**config.mk**
```make
export PLATFORM = ihp-sg13g2
export DESIGN_NAME = jk_updown_counter
export DESIGN_NICKNAME = d
export VERILOG_FILES = /design/src/rtl/jkc_pkg.sv /design/src/rtl/jk_cell.sv /design/src/rtl/jk_updown_counter.sv
export SDC_FILE = /design/constraint.sdc
export NUM_CORES = 1
export LEC_CHECK = 0
export BUFFER_PORTS_ARGS = -buffer_cell sg13g2_buf_2
export CORE_AREA = 18 18 81 84
export DETAILED_ROUTE_END_ITERATION = 8
export DIE_AREA = 0 0 99 102
export REMOVE_ABC_BUFFERS = 1
export SYNTH_ARGS = -nofsm -noshare
export SYNTH_HDL_FRONTEND = slang
export SYNTH_HIERARCHICAL = 1
export SYNTH_SLANG_ARGS = --single-unit
```
**constraint.sdc**
```tcl
create_clock -name clk -period 1.22 [get_ports clk]
set_clock_uncertainty 0.05 [all_clocks]
set_input_delay 0.183 -clock clk [delete_from_list [all_inputs] [get_ports clk]]
set_output_delay 0.183 -clock clk [all_outputs]
set_load 0.02 [all_outputs]
```
**src/rtl/jkc_pkg.sv**
```systemverilog
// ---------------------------------------------------------------------------
// jkc_pkg
// Shared definitions for the JK-cell based up/down counter.
//   - DIR_UP / DIR_DN : direction encodings for the 'up' input
//   - jk_cmd_t        : 2-bit JK command {J,K} driven into each jk_cell
//   - params_ok()     : legality check for the WIDTH/MODULUS combination
//   - force_cmd()     : JK command that forces a cell to a given bit value
// No ports (package).
// ---------------------------------------------------------------------------
package jkc_pkg;

  localparam logic DIR_UP = 1'b1;
  localparam logic DIR_DN = 1'b0;

  localparam int WIDTH_MIN = 32'sd2;
  localparam int WIDTH_MAX = 32'sd16;

  // Encoding is {J,K}: 01 resets the cell, 10 sets it, 11 toggles it.
  typedef enum logic [1:0] {
    JK_HOLD = 2'b00,
    JK_RST  = 2'b01,
    JK_SET  = 2'b10,
    JK_TGL  = 2'b11
  } jk_cmd_t;

  // Width must lie in 2..16 and the modulus must fit in the count range.
  function automatic bit params_ok(input int width, input int modulus);
    bit ok;
    ok = (width >= WIDTH_MIN) && (width <= WIDTH_MAX) &&
         (modulus >= 32'sd2) && (modulus <= (32'sd1 << width));
    return ok;
  endfunction

  // Direct set/reset command that drives a cell to the requested value.
  function automatic jk_cmd_t force_cmd(input logic bit_val);
    jk_cmd_t cmd;
    if (bit_val) begin
      cmd = JK_SET;
    end else begin
      cmd = JK_RST;
    end
    return cmd;
  endfunction

endpackage

```
**src/rtl/jk_cell.sv**
```systemverilog
// ---------------------------------------------------------------------------
// jk_cell
// One state bit of the counter, implemented as a JK flip-flop.
// Ports:
//   clk  : rising-edge clock
//   rst  : asynchronous active-high clear
//   cmd  : JK command {J,K} (hold / reset / set / toggle)
//   q    : registered cell output
// ---------------------------------------------------------------------------
module jk_cell
  import jkc_pkg::*;
(
  input  logic    clk,
  input  logic    rst,
  input  jk_cmd_t cmd,
  output logic    q
);

  // JK flip-flop state update with asynchronous clear.
  always_ff @(posedge clk or posedge rst) begin
    if (rst) begin
      q <= 1'b0;
    end else begin
      case (cmd)
        JK_HOLD: q <= q;
        JK_RST:  q <= 1'b0;
        JK_SET:  q <= 1'b1;
        JK_TGL:  q <= ~q;
        default: q <= q;
      endcase
    end
  end

endmodule

```
**src/rtl/jk_updown_counter.sv**
```systemverilog
// ---------------------------------------------------------------------------
// jk_updown_counter
// Synchronous up/down modulo-MODULUS counter built from WIDTH JK cells.
// Normal counting drives every cell in toggle mode with a ripple-style
// toggle enable; wraps on a non-full modulus and parallel loads drive the
// cells with direct set/reset commands instead.
//
// Parameters:
//   WIDTH   : counter width, 2..16
//   MODULUS : count modulus, 2..2**WIDTH (count range 0..MODULUS-1)
// Ports:
//   clk      : rising-edge clock
//   rst      : asynchronous active-high reset (clears q, wrap, ovf)
//   en       : count enable
//   up       : direction, 1 = increment, 0 = decrement
//   load     : synchronous parallel load, priority over en
//   load_val : value to load (clamped to MODULUS-1)
//   q        : registered count
//   tc       : terminal count, combinational from q and up
//   wrap     : registered one-cycle pulse after each modulus wrap
//   ovf      : sticky wrap flag
// Build option:
//   JKC_OVF_STICKY_EN : when defined, ovf sets on each wrap and clears on
//                       load or rst; when undefined, ovf is tied to 0.
// ---------------------------------------------------------------------------
module jk_updown_counter
  import jkc_pkg::*;
#(
  parameter int WIDTH   = 4,
  parameter int MODULUS = 16
) (
  input  logic             clk,
  input  logic             rst,
  input  logic             en,
  input  logic             up,
  input  logic             load,
  input  logic [WIDTH-1:0] load_val,
  output logic [WIDTH-1:0] q,
  output logic             tc,
  output logic             wrap,
  output logic             ovf
);

  // Highest count value, truncated to the counter width.
  localparam logic [WIDTH-1:0] MAX = WIDTH'(MODULUS - 1);
  // A full-range modulus wraps naturally through the toggle chain.
  localparam bit FULL = (MODULUS == (32'sd1 << WIDTH));

  generate
    if (!params_ok(WIDTH, MODULUS)) begin : g_bad_params
      $error("jk_updown_counter: illegal WIDTH=%0d / MODULUS=%0d (need 2<=WIDTH<=16, 2<=MODULUS<=2**WIDTH)",
             WIDTH, MODULUS);
    end
  endgenerate

  logic             at_end;
  logic             wrap_next;
  logic [WIDTH-1:0] tgl;
  logic [WIDTH-1:0] ld_target;
  logic [WIDTH-1:0] wrap_target;
  jk_cmd_t          cmd [WIDTH];

  // Terminal count depends on direction only, never on en.
  assign at_end      = (up == DIR_UP) ? (q == MAX) : (q == {WIDTH{1'b0}});
  assign tc          = at_end;
  assign wrap_next   = en & ~load & at_end;
  assign ld_target   = (load_val > MAX) ? MAX : load_val;
  assign wrap_target = (up == DIR_UP) ? {WIDTH{1'b0}} : MAX;

  // Toggle enables: bit i toggles when all lower bits are 1 (up) or 0 (down).
  always_comb begin : p_toggle
    logic all_ones;
    logic all_zeros;
    all_ones  = 1'b1;
    all_zeros = 1'b1;
    tgl       = {WIDTH{1'b0}};
    for (int i = 0; i < WIDTH; i++) begin
      if (up == DIR_UP) begin
        tgl[i] = all_ones;
      end else begin
        tgl[i] = all_zeros;
      end
      all_ones  = all_ones & q[i];
      all_zeros = all_zeros & ~q[i];
    end
  end

  // Per-cell JK command: load > count (wrap override or toggle) > hold.
  always_comb begin
    for (int i = 0; i < WIDTH; i++) begin
      cmd[i] = JK_HOLD;
    end
    if (load) begin
      for (int i = 0; i < WIDTH; i++) begin
        cmd[i] = force_cmd(ld_target[i]);
      end
    end else if (en) begin
      if (at_end && !FULL) begin
        for (int i = 0; i < WIDTH; i++) begin
          cmd[i] = force_cmd(wrap_target[i]);
        end
      end else begin
        for (int i = 0; i < WIDTH; i++) begin
          cmd[i] = tgl[i] ? JK_TGL : JK_HOLD;
        end
      end
    end else begin
      for (int i = 0; i < WIDTH; i++) begin
        cmd[i] = JK_HOLD;
      end
    end
  end

  generate
    for (genvar i = 0; i < WIDTH; i++) begin : g_cell
      jk_cell u_cell (
        .clk (clk),
        .rst (rst),
        .cmd (cmd[i]),
        .q   (q[i])
      );
    end
  endgenerate

  // Wrap pulse register: high for the single cycle after a wrapping edge.
  always_ff @(posedge clk or posedge rst) begin
    if (rst) begin
      wrap <= 1'b0;
    end else begin
      wrap <= wrap_next;
    end
  end

`ifdef JKC_OVF_STICKY_EN
  // Sticky overflow: load takes priority over a coincident wrap.
  always_ff @(posedge clk or posedge rst) begin
    if (rst) begin
      ovf <= 1'b0;
    end else if (load) begin
      ovf <= 1'b0;
    end else if (wrap_next) begin
      ovf <= 1'b1;
    end else begin
      ovf <= ovf;
    end
  end
`else
  assign ovf = 1'b0;
`endif

endmodule

```
==> Flow_metrics.wiki, run 1 <==
{| class="wikitable"
! Metric !! Value
|-
| Period Utilization, post-route || 85.8%
|-
| Clock tree from TritonCTS || built
|-
| Core occupancy in the finished layout || 21.6%
|-
| Minimum clock period after layout || 1.05 ns
|-
| Max-fanout violation count || 0
|-
| Number of antenna-violating nets in the routed design || 0
|-
| Fin area || 865 µm²
|-
| Multi-input gate area in the final layout || 399 µm²
|-
| Mean instance size in the synthesized netlist || 15.2 µm²
|-
| WP data arrival || 0.81 ns
|-
| Standard-cell rows || 17
|-
| Detailed-route DRC error count || 0
|-
| Metal2 wire length || 644 µm
|-
| Class of the tightest hold or removal check || in2async
|-
| Number of gates resized after cts || 0
|-
| Sequential Area || 245 µm²
|-
| Max VDD drop || 3470 µV
|-
| Number of distinct library cells after synthesis || 22
|-
| Synth-to-Final Area Change || 21.1%
|-
| PD cells || 705 nW/µm²
|-
| Final number of hold-violating endpoints || 0
|-
| Non-filler cells in the finished layout || 66
|-
| Pleak || 197 nW
|-
| Number of iterations in the first detailed-routing pass || 3
|-
| Wire length of the first global-routing pass || 2.38 mm
|-
| Fraction of layout instances using a drive strength above 1 || 45.5%
|-
| DP Cell Count || 62
|-
| Via density per instance || 5.15
|-
| Antenna cells || 0
|-
| Commonest non-fill, non-tap cell in the layout || sg13g2_buf_2
|-
| Setup violation total in the final timing report || 0
|-
| Kind of capture point of the worst setup path || output port
|-
| Final weighted congestion of routability-driven global placement || 0.473
|-
| Worst hold slack after final layout || 0.206 ns
|-
| Total global routing overflow || 0
|-
| Sum Neg Setup Slack || 0 ns
|-
| Status || finished, final reports clean
|-
| Total wire length after detailed routing || 1.44 mm
|-
| Post-synthesis instance total || 47
|-
| Crit start category || flop
|-
| IO buf count || 14
|-
| Number of buffers created by CTS || 3
|-
| Ports || 16
|-
| Drt initial violations || 16
|-
| Unrepaired setup endpoints after global routing || false
|-
| Hold-fix buffers at CTS || 0
|-
| Insertion delay of the later-clocked pin in the worst-skew pair || 0.15 ns
|-
| Commonest cells after routing, fill and taps aside || sg13g2_buf_2, sg13g2_inv_1, sg13g2_a21oi_2
|-
| CP max FO || 7
|-
| Final-layout fill cell count || 297
|-
| Cell area after placement || 833 µm²
|-
| Largest net degree at the start of global routing || 8
|-
| Number of register bits inferred by synthesis || 5
|-
| Setup slack of the critical path after layout || 0.174 ns
|-
| DP Wirelength || 1.20 mm
|-
| DR vias || 340
|-
| Vert. Die Dim || 102 µm
|-
| Die Outline Area || 10100 µm²
|-
| # Taps || 0
|-
| Worst reg2reg setup slack || 0.25 ns
|-
| Warnings from Yosys || 7
|-
| Maximum achievable frequency || 956 MHz
|-
| Root buffer selected by CTS || sg13g2_buf_2
|-
| Launching point of the worst reg2reg path || g_cell[0].u_cell/q$_DFFE_PP0N_
|-
| Avg WL per Cell || 21.8 µm
|-
| Initial antenna violation count || 0
|-
| Max H-tree Level || 1
|-
| Core area || 4010 µm²
|-
| Via count of the first global-routing pass || 402
|-
| Starting utilization of the core area || 17.8%
|-
| Power, Total || 610 µW
|-
| Routed wire length on Metal4 || 0 µm
|-
| Clock transition time at the flip-flop clock pins of the worst setup and hold paths || 0.04 ns
|-
| Measured slew at the worst slew-check pin || 0.166 ns
|-
| Largest buffer count on any clock path || 2
|-
| Global routing usage summed across all routing layers || 2.27%
|-
| Number of max-cap violations || 0
|-
| Post-placement worst setup slack || 0.273 ns
|-
| Slew Viols, Final || 0
|-
| Netlist area before placement || 715 µm²
|-
| CP Launch Point || g_cell[2].u_cell/q$_DFFE_PP0N_
|-
| Worst setup path class || reg2out
|-
| Layout net count || 76
|-
| Worst reg2reg path endpoint || g_cell[2].u_cell/q$_DFFE_PP0N_
|-
| Chip Width || 99 µm
|-
| Slew HR || 93.4%
|-
| Share of synthesized area occupied by flip-flops and latches || 34.3%
|-
| Clk sinks || 5
|-
| Detail Route Metal3 WL || 795 µm
|-
| R2R depth || 6
|-
| Post CTS Setup Buffer Count || 0
|-
| Data required time of the critical path || 0.99 ns
|}
[cell usage after synthesis, drive strengths merged]
library cell	instances	area share (%)
nand2b	6	8.4
buf	2	4.3
nand4	1	1.5
xor2	1	2.0
or3	1	1.8
mux2	1	2.8
inv	6	4.6
nor4	1	3.0
and4	1	2.0
dfrbpq	5	34
o21ai	3	3.8
or4	1	2.0
a21o	3	5.3
nor2	4	6.1
nor2b	1	1.3
nand3	1	1.3
a21oi	6	12
nand2	1	1.0
tielo	1	1.0
and2	1	1.3
[worst max-delay path: stages (launching register included)]
cell             delay, ns
sg13g2_dfrbpq_1       0.27
sg13g2_and4_1         0.19
sg13g2_mux2_2         0.11
sg13g2_buf_2          0.10
[final cells by class]
type                            count  share of cell area (%)
Inverter                            6                    3.77
Tie cell                            1                   0.839
Clock inverter                      1                   0.629
Sequential cell                     5                    28.3
Timing Repair Buffer               17                    17.2
Clock buffer                        3                    3.14
Multi-Input combinational cell     33                    46.1
[how the worst max path moves through the flow]
| stage | end | slack (ns) | cells past startpoint |
|---|---|---|---|
| 2_1_floorplan | g_cell[3].u_cell/q$_DFFE_PP0N_ | 0.30 | 5 |
| 3_3_place_gp | g_cell[2].u_cell/q$_DFFE_PP0N_ | 0.30 | 6 |
| 3_5_place_dp | g_cell[2].u_cell/q$_DFFE_PP0N_ | 0.27 | 6 |
| 4_1_cts | tc | 0.16 | 3 |
| 5_1_grt | tc | 0.11 | 3 |
| 6_report | tc | 0.17 | 3 |
[cells by family after synthesis]
kind of cell	Yosys count	share of synthesized area, %
AND/OR/NAND/NOR	19	29.7
flip-flops	5	34.3
multiplexers	1	2.79
other	1	1.02
XOR/XNOR	1	2.03
AO/OA/AOI/OAI	12	21.3
buffers and inverters	8	8.88
[sequential cells by signal (all words and copies together), names as in the netlist]
| name | count |
|---|---|
| wrap | 1 |
| g_cell.u_cell/q | 4 |
[per-layer routing]
metal | GRT usage [%] | share of wire (%)
Metal3 | 4.20 | 55
Metal2 | 4.94 | 45
Metal4 | 0 | 0
Metal5 | 0 | 0
[where the power goes]
| part | internal (mW) | total [mW] | switching [mW] |
|---|---|---|---|
| Clock | 0.0507 | 0.0949 | 0.0440 |
| Sequential | 0.277 | 0.324 | 0.0469 |
| Combinational | 0.0890 | 0.191 | 0.102 |
| Total | 0.417 | 0.610 | 0.193 |
Note: power is estimated with default switching activity, not from simulation.
==> run 2: changes to the inputs <==
- clock period: 1.22 -> 1 ns (I/O delays scaled with it)
==> run 2 against run 1 <==
Setup slack worse by 0.12 ns; non-clock buffer count is 5 higher; sequential power is 21% higher; routed wire length is 4.5% higher; global-route usage hardly changed; register-to-register slack worse by 0.15 ns; cell area is 6.3% higher; combinational power is 44% higher; hold slack worse by 0.015 ns; via count is 1.5% higher; total power is 28% higher; critical endpoint unchanged; largest cell class unchanged; largest power group unchanged.
==> Flow_metrics.wiki, run 2 (synthesis gave the netlist of run 1 again) <==
{| class="wikitable"
! Metric !! Value
|-
| Status || finished, final reports clean
|-
| Detailed-route DRC error count || 0 (unchanged)
|-
| Standard-cell rows || 17 (unchanged)
|-
| Number of buffers created by CTS || 3 (unchanged)
|-
| Non-filler cells in the finished layout || 71 (+7.6%)
|-
| Insertion delay of the later-clocked pin in the worst-skew pair || 0.14 ns (about the same)
|-
| Chip Width || 99 µm (unchanged)
|-
| Kind of capture point of the worst setup path || output port
|-
| Starting utilization of the core area || 17.8% (unchanged)
|-
| Post-placement worst setup slack || 0.0940 ns (-0.179 ns)
|-
| Number of antenna-violating nets in the routed design || 0 (unchanged)
|-
| Slew Viols, Final || 0 (unchanged)
|-
| Root buffer selected by CTS || sg13g2_buf_2
|-
| Largest buffer count on any clock path || 2 (unchanged)
|-
| Total global routing overflow || 0 (unchanged)
|-
| Total wire length after detailed routing || 1.50 mm (+4.5%)
|-
| Number of max-cap violations || 0 (unchanged)
|-
| Pleak || 197 nW (-0.17%)
|-
| PD cells || 846 nW/µm² (+20%)
|-
| DR vias || 345 (+1.5%)
|-
| Setup slack of the critical path after layout || 0.0586 ns (-0.115 ns)
|-
| Measured slew at the worst slew-check pin || 0.116 ns (-0.0505 ns)
|-
| Final weighted congestion of routability-driven global placement || 0.474 (+0.11%)
|-
| Fraction of layout instances using a drive strength above 1 || 45.1% (-0.38 points)
|-
| Class of the tightest hold or removal check || in2async
|-
| Maximum achievable frequency || 1060 MHz
|-
| WP data arrival || 0.74 ns (-0.07 ns)
|-
| Largest register FFs || 4 (unchanged)
|-
| Initial antenna violation count || 0 (unchanged)
|-
| Worst setup path class || reg2out
|-
| IO buf count || 14 (unchanged)
|-
| Max VDD drop || 3500 µV (+0.73%)
|-
| Sum Neg Setup Slack || 0 ns (unchanged)
|-
| Number of iterations in the first detailed-routing pass || 3 (unchanged)
|-
| Die Outline Area || 10100 µm² (unchanged)
|-
| Synth-to-Final Area Change || 28.7%
|-
| Setup violation total in the final timing report || 0 (unchanged)
|-
| Crit start category || flop
|-
| Max H-tree Level || 1 (unchanged)
|-
| Final number of hold-violating endpoints || 0 (unchanged)
|-
| Avg WL per Cell || 21.2 µm (-2.8%)
|-
| DP Cell Count || 64 (+3.2%)
|-
| Data required time of the critical path || 0.80 ns (-0.19 ns)
|-
| Ports || 16 (unchanged)
|-
| # Taps || 0 (unchanged)
|-
| Layout net count || 81 (+6.6%)
|-
| Largest regs || g_cell.u_cell/q (4), wrap (1)
|-
| Largest net degree at the start of global routing || 9 (+1)
|-
| Unrepaired setup endpoints after global routing || false
|-
| Via density per instance || 4.86 (-5.7%)
|-
| Clock tree from TritonCTS || built
|-
| Metal2 wire length || 677 µm (+5.1%)
|-
| CP max FO || 5 (-2)
|-
| DP Wirelength || 1.23 mm (+2.7%)
|-
| Core area || 4010 µm² (unchanged)
|-
| Drt initial violations || 36 (+20)
|-
| Routed wire length on Metal4 || 7 µm (+7 µm)
|-
| Clk sinks || 5 (unchanged)
|-
| Detail Route Metal3 WL || 819 µm (+3.0%)
|-
| Wire length of the first global-routing pass || 2.51 mm (+5.4%)
|-
| Clock transition time at the flip-flop clock pins of the worst setup and hold paths || 0.04 ns (about the same)
|-
| Period Utilization, post-route || 94.1%
|-
| Most flop-heavy register || g_cell.u_cell/q
|-
| Minimum clock period after layout || 0.941 ns
|-
| Global routing usage summed across all routing layers || 2.30% (+0.031 points)
|-
| Slew HR || 95.4% (+2.0 points)
|-
| Vert. Die Dim || 102 µm (unchanged)
|-
| Antenna cells || 0 (unchanged)
|-
| Power, Total || 778 µW (+28%)
|-
| Commonest cells after routing, fill and taps aside || sg13g2_buf_2, sg13g2_buf_1, sg13g2_inv_1
|-
| Via count of the first global-routing pass || 414 (+3.0%)
|-
| Commonest non-fill, non-tap cell in the layout || sg13g2_buf_2
|-
| Max-fanout violation count || 0 (unchanged)
|}
[run 2: cell count changes in the layout (fill, tap and decap cells not counted), sizes merged]
cell,before,now
buf,20,25
[run 2: timing repair]
action / CTS / global route
gates resized for setup: 2 / 1
setup buffers: 2 / 1
hold buffers: 0 / 0
pin swaps: 0 / 1
endpoints found under the setup margin: 1 / 1
[run 2: layer usage]
layer   track usage (%)  share of wire (%)
Metal4                0               0.47
Metal2             4.70                 45
Metal3             4.50                 54
Metal5                0                  0
[run 2: cell type report]
cell class                      count  area (µm²)
Tie cell                            1        7.26
Inverter                            6        32.7
Fill cell                         291        3090
Sequential cell                     5         249
Clock inverter                      1        5.44
Timing Repair Buffer               22         200
Multi-Input combinational cell     33         399
Clock buffer                        3        27.2
[run 2: where the power goes]
group	total (mW)	switching, mW	internal (mW)
combinational	0.275	0.143	0.132
sequential	0.391	0.0472	0.343
clock	0.112	0.0498	0.0618
[run 2: stage by stage]
| step | cell area (µm²) | util, % | hold slack [ns] |
|---|---|---|---|
| finish | 920 | 22.9 | 0.191 |
| global route | 920 | 22.9 | 0.187 |
| CTS | 898 | 22.4 | 0.190 |
| detailed placement | 847 | 21.1 | 0.273 |
| global placement | 847 | 21.1 | 0.269 |
| floorplan | 684 | - | 0.221 |
[run 2: path summary, 6_finish.rpt]
| path | from | endpoint | slack, ns | depth (start not counted) |
|---|---|---|---|---|
| max in group asynchronous | rst | g_cell[3].u_cell/q$_DFFE_PP0N_ | 0.69 | 2 |
| worst max-delay path | g_cell[2].u_cell/q$_DFFE_PP0N_ | tc | 0.06 | 3 |
| min in group clk | en | wrap$_DFF_PP0_ | 0.21 | 3 |
| worst min register to register | g_cell[3].u_cell/q$_DFFE_PP0N_ | g_cell[3].u_cell/q$_DFFE_PP0N_ | 0.28 | 1 |
| worst max register to register | g_cell[0].u_cell/q$_DFFE_PP0N_ | g_cell[3].u_cell/q$_DFFE_PP0N_ | 0.10 | 6 |
| worst min-delay path | rst | g_cell[2].u_cell/q$_DFFE_PP0N_ | 0.19 | 2 |
[run 2: worst max-delay path, cell delays in order, from the launching register on]
cell	delay, ns
sg13g2_dfrbpq_1	0.23
sg13g2_and4_1	0.17
sg13g2_mux2_2	0.12
sg13g2_buf_8	0.08
==> run 3: changes to the inputs <==
- CORE_AREA: 18 18 81 84 -> 20 20 83 86
- CTS_BUF_LIST: default -> sg13g2_buf_4 sg13g2_buf_8
- DIE_AREA: 0 0 99 102 -> 0 0 103 106
- clock period: 1 -> 1.2 ns (I/O delays scaled with it)
==> run 3 against run 2 <==
Flip-flop and latch count stayed put; critical path depth unchanged; via count up 1.4%; setup slack improved by 0.069 ns; register-to-register slack better by 0.14 ns; count of clock-buffer cells in the layout stayed put; critical path type unchanged.
==> Flow_metrics.wiki, run 3 (synthesis gave the netlist of run 1 again) <==
{| class="wikitable"
! Metric !! Value
|-
| DP Cell Count || 62 (-3.1%)
|-
| Commonest non-fill, non-tap cell in the layout || sg13g2_buf_2
|-
| Kind of capture point of the worst setup path || output port
|-
| Standard-cell rows || 16 (-1)
|-
| R2R depth || 6 (unchanged)
|-
| Core occupancy in the finished layout || 23.4% (+0.42 points)
|-
| Sum Neg Setup Slack || 0 ns (unchanged)
|-
| PD cells || 759 nW/µm² (-10%)
|-
| Total wire length after detailed routing || 1.60 mm (+6.3%)
|-
| Via count of the first global-routing pass || 364 (-12%)
|-
| Largest register FFs || 4 (unchanged)
|-
| Measured slew at the worst slew-check pin || 0.170 ns (+0.0541 ns)
|-
| Maximum achievable frequency || 932 MHz
|-
| Ports || 16 (unchanged)
|-
| Initial antenna violation count || 0 (unchanged)
|-
| Most flop-heavy register || g_cell.u_cell/q
|-
| Pleak || 183 nW (-7.0%)
|-
| Global routing usage summed across all routing layers || 2.29% (-0.012 points)
|-
| Commonest cells after routing, fill and taps aside || sg13g2_buf_2, sg13g2_inv_1, sg13g2_a21oi_2
|-
| Layout net count || 76 (-6.2%)
|-
| Core area || 3770 µm² (-5.9%)
|-
| IO buf count || 14 (unchanged)
|-
| DR vias || 350 (+1.4%)
|-
| Data required time of the critical path || 0.97 ns (+0.17 ns)
|-
| Worst reg2reg setup slack || 0.24 ns (+0.14 ns)
|-
| Post CTS Setup Buffer Count || 0 (-2)
|-
| Number of iterations in the first detailed-routing pass || 4 (+1)
|-
| Detailed-route DRC error count || 0 (unchanged)
|-
| Period Utilization, post-route || 89.4%
|-
| Antenna cells || 0 (unchanged)
|-
| Drt initial violations || 16 (-56%)
|-
| Number of gates resized after cts || 0 (-2)
|-
| Clock tree from TritonCTS || built
|-
| Final number of hold-violating endpoints || 0 (unchanged)
|-
| Setup violation total in the final timing report || 0 (unchanged)
|-
| Launching point of the worst reg2reg path || g_cell[1].u_cell/q$_DFFE_PP0N_
|-
| Insertion delay of the later-clocked pin in the worst-skew pair || 0.16 ns (+0.02 ns)
|-
| Fraction of layout instances using a drive strength above 1 || 45.5% (+0.38 points)
|-
| CP max FO || 8 (+3)
|-
| Number of max-cap violations || 0 (unchanged)
|-
| Setup slack of the critical path after layout || 0.127 ns (+0.0688 ns)
|-
| Power, Total || 670 µW (-14%)
|-
| Root buffer selected by CTS || sg13g2_buf_4
|-
| Final weighted congestion of routability-driven global placement || 0.506 (+6.8%)
|-
| WP data arrival || 0.84 ns (+0.10 ns)
|-
| Starting utilization of the core area || 18.9% (+1.1 points)
|-
| Slew Viols, Final || 0 (unchanged)
|-
| # Taps || 0 (unchanged)
|-
| Fin area || 882 µm² (-4.1%)
|-
| CP Launch Point || g_cell[0].u_cell/q$_DFFE_PP0N_
|-
| Clk sinks || 5 (unchanged)
|-
| Clock transition time at the flip-flop clock pins of the worst setup and hold paths || 0.03 ns (about the same)
|-
| Total global routing overflow || 0 (unchanged)
|-
| Number of buffers created by CTS || 3 (unchanged)
|-
| Minimum clock period after layout || 1.07 ns
|-
| Chip Width || 103 µm (+4.0%)
|-
| Via density per instance || 5.30 (+9.1%)
|-
| Largest regs || g_cell.u_cell/q (4), wrap (1)
|-
| Unrepaired setup endpoints after global routing || false
|-
| Synth-to-Final Area Change || 23.4%
|-
| Number of antenna-violating nets in the routed design || 0 (unchanged)
|-
| Status || finished, final reports clean
|-
| Crit start category || flop
|-
| Class of the tightest hold or removal check || in2async
|-
| Worst hold slack after final layout || 0.200 ns (+0.00902 ns)
|-
| Worst setup path class || reg2out
|-
| Largest buffer count on any clock path || 2 (unchanged)
|-
| Cell area after placement || 833 µm² (-1.7%)
|-
| Post-placement worst setup slack || 0.258 ns (+0.164 ns)
|-
| Max-fanout violation count || 0 (unchanged)
|-
| Non-filler cells in the finished layout || 66 (-7.0%)
|-
| Vert. Die Dim || 106 µm (+3.9%)
|-
| Wire length of the first global-routing pass || 2.50 mm (-0.28%)
|-
| Die Outline Area || 10900 µm² (+8.1%)
|-
| Worst reg2reg path endpoint || g_cell[2].u_cell/q$_DFFE_PP0N_
|-
| Max VDD drop || 3340 µV (-4.6%)
|-
| Hold-fix buffers at CTS || 0 (unchanged)
|-
| Slew HR || 93.2% (-2.2 points)
|-
| Largest net degree at the start of global routing || 9 (unchanged)
|-
| Avg WL per Cell || 24.2 µm (+14%)
|-
| Max H-tree Level || 1 (unchanged)
|-
| DP Wirelength || 1.31 mm (+6.5%)
|}
==> run 3: metal layers <==
layer / track usage (%) / wire length, µm
Metal5: 0 / 0
Metal3: 3.98 / 778
Metal4: 0 / 2
Metal2: 5.38 / 818
==> run 3: worst max-delay path by stage <==
| stage | endpoint | slack, ns | cells past startpoint |
|---|---|---|---|
| 3_5_place_dp | g_cell[2].u_cell/q$_DFFE_PP0N_ | 0.26 | 6 |
| 5_1_grt | tc | 0.06 | 3 |
| 2_1_floorplan | g_cell[3].u_cell/q$_DFFE_PP0N_ | 0.28 | 5 |
| 6_report | tc | 0.13 | 3 |
| 4_1_cts | tc | 0.11 | 3 |
| 3_3_place_gp | g_cell[2].u_cell/q$_DFFE_PP0N_ | 0.29 | 6 |
==> run 3: area by class of cell <==
class                           count  area [µm²]
Sequential cell                     5         245
Timing Repair Buffer               17         149
Clock buffer                        3        43.5
Multi-Input combinational cell     33         399
Inverter                            6        32.7
Tie cell                            1        7.26
Clock inverter                      1        5.44
Fill cell                         274        2890
==> run 3: critical path, cell delays in order (launching register included) <==
cell and delay (ns):
sg13g2_dfrbpq_1 0.28, sg13g2_and4_1 0.20, sg13g2_mux2_2 0.11, sg13g2_buf_2 0.10
==> run 3: power breakdown <==
| group | switching, mW | internal (mW) | total (mW) |
|---|---|---|---|
| clock | 0.0483 | 0.0935 | 0.142 |
| sequential | 0.0477 | 0.282 | 0.330 |
| combinational | 0.107 | 0.0905 | 0.198 |
| total | 0.203 | 0.466 | 0.670 |
